===== src/rtl/lot_pkg.sv =====
// Shared types and constants for the lottery draw sequencer: FSM states,
// number width and the 16-bit Fibonacci LFSR definition.
package lot_pkg;

    typedef enum logic [2:0] {
        ST_IDLE   = 3'd0,
        ST_PICK   = 3'd1,
        ST_SETUP  = 3'd2,
        ST_STROBE = 3'd3,
        ST_GAP    = 3'd4,
        ST_FIM    = 3'd5,
        ST_JOGO   = 3'd6
    } lot_state_e;

    localparam int NUM_W  = 4;
    localparam int LFSR_W = 16;

    // x^16+x^14+x^13+x^11+1 for a right-shifting register: feedback from bits 0,2,3,5
    localparam logic [LFSR_W-1:0] LFSR_TAPS    = 16'h002D;
    localparam logic [LFSR_W-1:0] DEFAULT_SEED = 16'hACE1;

    function automatic logic [LFSR_W-1:0] lfsr_next(input logic [LFSR_W-1:0] s);
        return {^(s & LFSR_TAPS), s[LFSR_W-1:1]};
    endfunction

endpackage


===== src/rtl/lot_draw_lfsr.sv =====
// Free-running 16-bit Fibonacci LFSR; steps every cycle and reloads SEED on reset.
module lot_draw_lfsr
    import lot_pkg::*;
#(
    parameter logic [LFSR_W-1:0] SEED = DEFAULT_SEED
) (
    input  logic              clk,
    input  logic              reset,
    output logic [LFSR_W-1:0] state
);

    // An all-zero register is the lock-up state of an XOR LFSR.
    generate
        if (SEED == '0) begin : g_bad_seed
            $error("lot_draw_lfsr: SEED must be non-zero");
        end
    endgenerate

    always_ff @(posedge clk) begin
        if (reset) begin
            state <= SEED;
        end else begin
            state <= lfsr_next(state);
        end
    end

endmodule


===== src/rtl/lot_draw_sequencer.sv =====
// Draws rounds of pseudo-random nibbles and strobes them to the lottery checker.
// Optional feature macro LOT_DRAW_UNIQUE_EN: no number repeats within a round.
module lot_draw_sequencer
    import lot_pkg::*;
#(
    parameter int               N_DRAW = 4,
    parameter int               GAP    = 2,
    parameter int               ROUNDS = 3,
    parameter logic [LFSR_W-1:0] SEED  = DEFAULT_SEED
) (
    input  logic             clk,
    input  logic             reset,
    input  logic             start,
    output logic [0:NUM_W-1] num,
    output logic             insere,
    output logic             fim,
    output logic             fim_jogo,
    output logic             busy,
    output lot_state_e       state
);

    localparam logic [4:0] DRAW_LAST  = 5'(N_DRAW);
    localparam logic [3:0] GAP_LAST   = 4'(GAP);
    localparam logic [3:0] ROUND_LAST = 4'(ROUNDS);

    generate
        if (N_DRAW < 1 || N_DRAW > 16) begin : g_bad_n_draw
            $error("lot_draw_sequencer: N_DRAW must be 1..16");
        end
        if (GAP < 0 || GAP > 15) begin : g_bad_gap
            $error("lot_draw_sequencer: GAP must be 0..15");
        end
        if (ROUNDS < 1 || ROUNDS > 15) begin : g_bad_rounds
            $error("lot_draw_sequencer: ROUNDS must be 1..15");
        end
    endgenerate

    logic [LFSR_W-1:0] lfsr_state;
    logic [NUM_W-1:0]  cand;
    logic              unused_lfsr_hi;
    logic              pick_ok;
    logic [4:0]        draw_cnt;
    logic [3:0]        gap_cnt;
    logic [3:0]        round_cnt;
    logic              last_draw;

    lot_draw_lfsr #(
        .SEED (SEED)
    ) u_lfsr (
        .clk   (clk),
        .reset (reset),
        .state (lfsr_state)
    );

    assign cand           = lfsr_state[NUM_W-1:0];
    assign unused_lfsr_hi = ^lfsr_state[LFSR_W-1:NUM_W];
    assign last_draw      = (draw_cnt + 5'd1) == DRAW_LAST;

`ifdef LOT_DRAW_UNIQUE_EN
    generate
        if (N_DRAW > 16) begin : g_unique_too_many
            $error("lot_draw_sequencer: unique draw needs N_DRAW <= 16");
        end
    endgenerate

    logic [(1<<NUM_W)-1:0] used_mask;

    // One bit per nibble value already drawn in the current round.
    always_ff @(posedge clk) begin
        if (reset) begin
            used_mask <= '0;
        end else if (state == ST_IDLE && start) begin
            used_mask <= '0;
        end else if (state == ST_PICK && !used_mask[cand]) begin
            used_mask[cand] <= 1'b1;
        end
    end

    assign pick_ok = !used_mask[cand];
`else
    assign pick_ok = 1'b1;
`endif

    always_ff @(posedge clk) begin
        if (reset) begin
            state     <= ST_IDLE;
            num       <= '0;
            insere    <= 1'b0;
            fim       <= 1'b0;
            fim_jogo  <= 1'b0;
            busy      <= 1'b0;
            draw_cnt  <= '0;
            gap_cnt   <= '0;
            round_cnt <= '0;
        end else begin
            insere   <= 1'b0;
            fim      <= 1'b0;
            fim_jogo <= 1'b0;
            case (state)
                ST_IDLE: begin
                    if (start) begin
                        draw_cnt <= '0;
                        busy     <= 1'b1;
                        state    <= ST_PICK;
                    end
                end
                ST_PICK: begin
                    if (pick_ok) begin
                        num   <= cand;
                        state <= ST_SETUP;
                    end
                end
                ST_SETUP: begin
                    state <= ST_STROBE;
                end
                ST_STROBE: begin
                    insere  <= 1'b1;
                    gap_cnt <= 4'd1;
                    // With no gap the strobe cycle itself closes the draw.
                    if (GAP_LAST == 4'd0) begin
                        draw_cnt <= draw_cnt + 5'd1;
                        state    <= last_draw ? ST_FIM : ST_PICK;
                    end else begin
                        state <= ST_GAP;
                    end
                end
                ST_GAP: begin
                    if (gap_cnt == GAP_LAST) begin
                        draw_cnt <= draw_cnt + 5'd1;
                        state    <= last_draw ? ST_FIM : ST_PICK;
                    end else begin
                        gap_cnt <= gap_cnt + 4'd1;
                    end
                end
                ST_FIM: begin
                    fim       <= 1'b1;
                    round_cnt <= round_cnt + 4'd1;
                    if ((round_cnt + 4'd1) == ROUND_LAST) begin
                        state <= ST_JOGO;
                    end else begin
                        busy  <= 1'b0;
                        state <= ST_IDLE;
                    end
                end
                ST_JOGO: begin
                    fim_jogo  <= 1'b1;
                    round_cnt <= '0;
                    busy      <= 1'b0;
                    state     <= ST_IDLE;
                end
                default: begin
                    busy  <= 1'b0;
                    state <= ST_IDLE;
                end
            endcase
        end
    end

endmodule


===== config.mk =====
export PLATFORM = ihp-sg13g2
export DESIGN_NAME = lot_draw_sequencer
export DESIGN_NICKNAME = d
export VERILOG_FILES = /design/src/rtl/lot_pkg.sv /design/src/rtl/lot_draw_lfsr.sv /design/src/rtl/lot_draw_sequencer.sv
export SDC_FILE = /design/constraint.sdc
export NUM_CORES = 1
export LEC_CHECK = 0
export ABC_AREA = 0
export BUFFER_PORTS_ARGS = -buffer_cell sg13g2_buf_4
export CORE_MARGIN = 35
export CORE_UTILIZATION = 45
export CTS_CLUSTER_SIZE = 5
export DETAILED_ROUTE_END_ITERATION = 10
export GPL_TIMING_DRIVEN = 0
export SYNTH_ARGS = -nofsm -noshare
export SYNTH_HDL_FRONTEND = slang
export SYNTH_SLANG_ARGS = --single-unit

===== constraint.sdc =====
create_clock -name clk -period 1.2 [get_ports clk]
set_input_delay 0.12 -clock clk [delete_from_list [all_inputs] [get_ports clk]]
set_output_delay 0.12 -clock clk [all_outputs]
set_load 0.02 [all_outputs]

==> flow_summary.ini, run 1 <==
[power]
ir_worst_vdd_v = 0.007506
p_leak_uw = 0.1891
p_per_area_mw_per_mm2 = 665.9

[die]
io_pins = 14
start_util_pct = 49.01
dieWidth_um = 155.9
fp.dieH_um = 155.9
taps = 0
rows = 21
coreArea_mm2 = 0.006782
die_area_mm2 = 0.02432

[place]
placed_cells = 246
post_dp_cell_area_mm2 = 0.003832
numPortBuffers = 12
place.gp.congestion = 0.4799
place_hpwl_um = 3969

[sta]
slew_headroom_pct = 90.90
setup_viol = 0
tns_ns = 0
finalWorstPathRequiredPeriod_ns = 1.076
fin_skew_ns = 0.006645
max_freq_mhz = 929.6
drv_slew = 0
worstMarginPinSlew_ns = 0.2283
fin_crit_sh_pct = 89.64
rsz0062_at_grt = no
finalHoldViolations = 0
drv_fanout = 0

[clock_network]
numCtsBuffers = 9
clock_sinks = 40
cts-hold-fix-buffers = 0
ctsHtreeMaxLevel = 3
cts_tree = built
clk_latency_ns = 0.23
clk_pin_slew_ns = 0.05
cts_root_buf = buf_4
clock_path_buffers = 2

[detailed_routing]
vias = 1319
dr.first_iter.drc_count = 81
metal2_length_um = 2894
routed_wl_um = 5173
drc_errors = 0
dr_wl_metal3_um = 2210
routedWlPerCell_um = 20.13
avgViaCountPerCell = 5.132
metal4_length_um = 69
antenna_left = 0
firstDrtPassIters = 4

[synthesis]
synth_seq_area_share_pct = 58.96
yosys-top-cells-count = dfrbpq_1, o21ai_1, nand2_1
synth_comb_area_leader = simple AND/OR/NAND/NOR gates
synth.most_common_cell = dfrbpq_1
synth_xor_area_share_pct = 3.057
syn_inst = 188
synth-seq-cells = 40
synth_area_leaders = dfrbpq_1, o21ai_1, nand2_1
synth_compound_area_share_pct = 11.29
synth_cell_types = 27
synth-simple-area-share_pct = 22.38
yosysTopAreaCell = dfrbpq_1
syn_area_per_cell_um2 = 17.68
netlist_area_mm2 = 0.003324
synth_mux_area_share_pct = 0.5459
yosysTopAreaCellShare_pct = 58.96
ys_warn_count = 1
ys.flop_type = dfrbpq_1

[critical_path]
crit_start = state[2]$_SDFFE_PP0P_
crit_required_ns = 1.32
crit_arrival_ns = 1.20
reg2reg_depth = 6
cp-start-kind = flip-flop
end_kind = flip-flop
crit_path_max_fanout = 8
critical_path_class = flip-flop to flip-flop
reg2reg_from = state[2]$_SDFFE_PP0P_

[job]
drv_cap = 0

[grt]
antenna_found_initial = 0
grt_pass1_wl_um = 8179
gr-total-overflow = 0
grt_max_degree = 9
grt_pass1_vias = 1379
grt.total_usage_pct = 3.021

[cells_and_area]
fin_util_pct = 58.88
nets = 262
final_cell_count_no_fill = 257
drive_gt1_share_pct = 11.28
antennaDiodeCount = 0
fin_area_mm2 = 0.003993
regArea_mm2 = 0.001960
multi_input_area_mm2 = 0.001248
fillers = 377
syn2layout_area_growth_pct = 20.14

[hold_path]
hold_path.class = primary input to flip-flop
hold_depth = 2
min-delay-start = reset

[status]
status = finished, final reports clean
==> path summary, 6_finish.rpt <==
kind,to,slack (ns)
max,round_cnt[2]$_SDFFE_PP0P_,0.12
min,u_lfsr.state[5]$_SDFF_PP1_,0.08
max reg2reg,round_cnt[2]$_SDFFE_PP0P_,0.12
min reg2reg,u_lfsr.state[9]$_SDFF_PP0_,0.26
==> power breakdown <==
| part | switching (uW) | internal (uW) |
|---|---|---|
| clock network | 286 | 275 |
| logic | 136 | 93.3 |
| registers | 19.0 | 1850 |
==> cell usage in the layout, fill, tap and decap left out, drive strengths merged <==
cell type  instances
nor4               5
xnor2              4
a22oi              5
inv               10
or4                3
nand3b             2
or2               10
xor2               3
a21oi             12
and2               4
mux2               1
tiehi             40
nand2             16
nor2b             11
nor3               2
a21o               1
nand4              2
nor2              12
buf               38
or3                2
o21ai             22
nand3              5
nand2b             7
dfrbpq            40
==> sequential cells by signal, indices dropped and copies added, names as in the netlist <==
name / count
num: 4
draw_cnt: 5
busy: 1
state: 3
gap_cnt: 4
round_cnt: 4
insere: 1
u_lfsr.state: 16
fim_jogo: 1
fim: 1
==> cell families (layout without fill, tap and decap cells) <==
group           after synthesis  in the layout
compound gates               40             40
flops                        40             40
mux                           1              1
other cells                   1             40
simple gates                 81             81
xor+xnor                      7              7
buf+inv                      18             48
==> area by class of cell <==
type / count / area share [%]
Timing Repair Buffer: 21 / 6.179
Buffer: 8 / 1.590
Inverter: 10 / 1.363
Sequential cell: 40 / 49.07
Multi-Input combinational cell: 129 / 31.26
Clock buffer: 9 / 3.271
Tie cell: 40 / 7.269
==> worst max-delay path, stage by stage (launching register included) <==
cell      delay (ns)
dfrbpq_1        0.22
buf_2           0.10
buf_1           0.17
inv_1           0.16
o21ai_1         0.12
nand3_1         0.10
and2_1          0.09
==> routing by layer <==
layer   part of all wire, %  GRT usage (%)
Metal2                   56          7.462
Metal4                  1.3        0.03658
Metal5                    0              0
Metal3                   43          4.860
==> stage by stage <==
stage	total power, uW	worst slack [ns]	hold WS [ns]
after floorplan	2034	0.2008	0.2464
after global placement	2106	0.03069	0.2488
after detailed placement	2114	-0.08572	0.2540
after CTS	2686	0.09093	0.07921
after global routing	2756	0.04125	0.07434
final	2659	0.1243	0.08499
==> timing repair <==
item / CTS / global route
setup endpoints to repair: 4 / 3
gates resized for setup: 1 / 1
pin swaps: 0 / 0
setup buffers: 2 / 0
Note: power is estimated with default switching activity, not from simulation.
==> run 2, diff against run 1 <==
CELL_PAD_IN_SITES_DETAIL_PLACEMENT = 0   (was default)
CELL_PAD_IN_SITES_GLOBAL_PLACEMENT = 1   (was default)
PLACE_DENSITY_LB_ADDON = 0.1   (was default)
==> run 2 against run 1 <==
Highest routed layer unchanged. Flip-flop and latch count did not move. Sequential power barely moved. Design area barely moved. Clock power fell by 0.9%. Combinational power rose by 2%. Non-clock buffer count did not move. Total power barely moved. Maximum frequency fell by 0.98%. Core utilization barely moved. Routed wire length rose by 4.7%. Largest cell class unchanged. Register-to-register slack barely moved. Critical path depth did not move.
==> flow_summary.ini, run 2 (same netlist as run 1, synthesis figures left out) <==
[clock_network]
clk_pin_slew_ns = 0.04
cts_tree = built
cts-hold-fix-buffers = 0
ctsHtreeMaxLevel = 3
clock_path_buffers = 2
numCtsBuffers = 9
cts_root_buf = buf_4
clock_sinks = 40
clk_latency_ns = 0.22

[power]
p_leak_uw = 0.1890
ir_worst_vdd_v = 0.004608
p_per_area_mw_per_mm2 = 665.6

[sta]
finalHoldViolations = 0
worstMarginPinSlew_ns = 0.2575
max_freq_mhz = 920.5
setup_viol = 0
drv_slew = 0
fin_crit_sh_pct = 90.53
fin_skew_ns = 0.006415
finalWorstPathRequiredPeriod_ns = 1.086
slew_headroom_pct = 89.73
tns_ns = 0
rsz0062_at_grt = no
drv_fanout = 0

[critical_path]
crit_path_max_fanout = 8
reg2reg_depth = 6
crit_top_cell = buf_2
end_kind = flip-flop
reg2reg_from = state[2]$_SDFFE_PP0P_
critical_path_class = flip-flop to flip-flop
crit_chain = buf_2 > buf_1 > nand2b_1 > buf_2 > o21ai_1 > nor2_1
rrSetupSlack_ns = 0.11
crit_arrival_ns = 1.19
slowest_stage = dfrbpq_1
worstReg2RegEnd = gap_cnt[1]$_SDFFE_PP0P_
crit_required_ns = 1.30
critPathMaxStageDelay_ns = 0.21
cp-start-kind = flip-flop

[grt]
gr-total-overflow = 0
grt_max_degree = 9
antenna_found_initial = 0
grt_pass1_wl_um = 8582
grt.total_usage_pct = 3.171
grt_pass1_vias = 1439

[detailed_routing]
routed_wl_um = 5415
firstDrtPassIters = 4
metal4_length_um = 190
antenna_left = 0
metal2_length_um = 2771
routedWlPerCell_um = 21.07
avgViaCountPerCell = 5.580
vias = 1434
dr.first_iter.drc_count = 89
drc_errors = 0
dr_wl_metal3_um = 2453
topRoutingLayerUsed = Metal4

[job]
drv_cap = 0

[die]
dieWidth_um = 155.9
io_pins = 14
fp.dieH_um = 155.9
rows = 21
taps = 0
start_util_pct = 49.01
die_area_mm2 = 0.02432
coreArea_mm2 = 0.006782

[cells_and_area]
largest_reg_flops = 16
final_cell_mix = dfrbpq_1, tiehi, o21ai_1, buf_4, nand2_1
nets = 262
fin_util_pct = 58.91
fillers = 379
drive_gt1_share_pct = 11.67
syn2layout_area_growth_pct = 20.20
top_register = u_lfsr.state
top_regs = u_lfsr.state x16, draw_cnt x5
antennaDiodeCount = 0

[hold_path]
hold_path.class = primary input to flip-flop
hold_depth = 3
min-delay-start = start
hold-path-endpoint = state[0]$_SDFFE_PP0P_

[place]
place.gp.congestion = 0.4820
numPortBuffers = 12
place_hpwl_um = 4243

[status]
status = finished, final reports clean
-- run 2: cell count changes in the layout (fill, tap and decap cells not counted) --
cell,previous run,this run
buf_1,13,12
nand2b_1,5,6
buf_4,22,21
buf_2,3,5
nor4_2,1,2
nor4_1,4,3
nand2b_2,2,1
-- run 2: worst max-delay path by stage --
stage                                     start                  endpoint  depth (start not counted)
after floorplan           state[0]$_SDFFE_PP0P_  draw_cnt[4]$_SDFFE_PP0P_                          4
after global placement    state[0]$_SDFFE_PP0P_       num[3]$_SDFFE_PP0P_                          5
after detailed placement  state[0]$_SDFFE_PP0P_       num[1]$_SDFFE_PP0P_                          6
after CTS                 state[0]$_SDFFE_PP0P_   gap_cnt[1]$_SDFFE_PP0P_                          6
after global routing      state[2]$_SDFFE_PP0P_   gap_cnt[1]$_SDFFE_PP0P_                          6
final                     state[2]$_SDFFE_PP0P_   gap_cnt[1]$_SDFFE_PP0P_                          6
-- run 2: per-layer routing --
layer | global-route usage [%] | up-vias
Metal1 | - | 767
Metal2 | 7.791 | 630
Metal3 | 5.163 | 37
Metal4 | 0 | 0
Metal5 | 0 | -
-- run 2: layout make-up --
type                    count  area, um2  share of cell area [%]
inverters                  10      54.43                   1.362
repair buffers             21      243.1                   6.085
plain buffers               8      63.50                   1.589
clock buffers               9      130.6                   3.270
flip-flops and latches     40       1960                   49.05
tie cells                  40      290.3                   7.266
multi-input cells         129       1254                   31.38
-- run 2: stage by stage --
step	worst slack [ns]	std cells	total power, uW	hold WS (ns)	area, um2
detailed placement	-0.02925	246	2116	0.2497	3832
floorplan	0.2008	227	2034	0.2464	3607
CTS	0.08154	257	2681	0.1344	3979
global route	0.03521	257	2757	0.1365	3995
global placement	0.1303	239	2104	0.2536	3781
finish	0.1136	257	2659	0.1456	3995
-- run 2: power by group --
| part | total [uW] | internal, uW | switching [uW] |
|---|---|---|---|
| registers | 1870 | 1850 | 19.4 |
| clock network | 556 | 275 | 281 |
| logic | 234 | 92.1 | 141 |
| total | 2660 | 2220 | 442 |
-- run 2: worst max-delay path, delay by kind of cell, from the launching register on --
kind                   cells  cell delay [ns]
flip-flops                 1             0.21
buffers and inverters      3             0.36
AO/OA/AOI/OAI              1             0.17
AND/OR/NAND/NOR            2             0.23
-- run 2: timing repair --
action	in CTS	in global routing
setup endpoints to repair	4	8
gates resized for setup	0	3
pin swaps	0	1
setup buffers	2	0
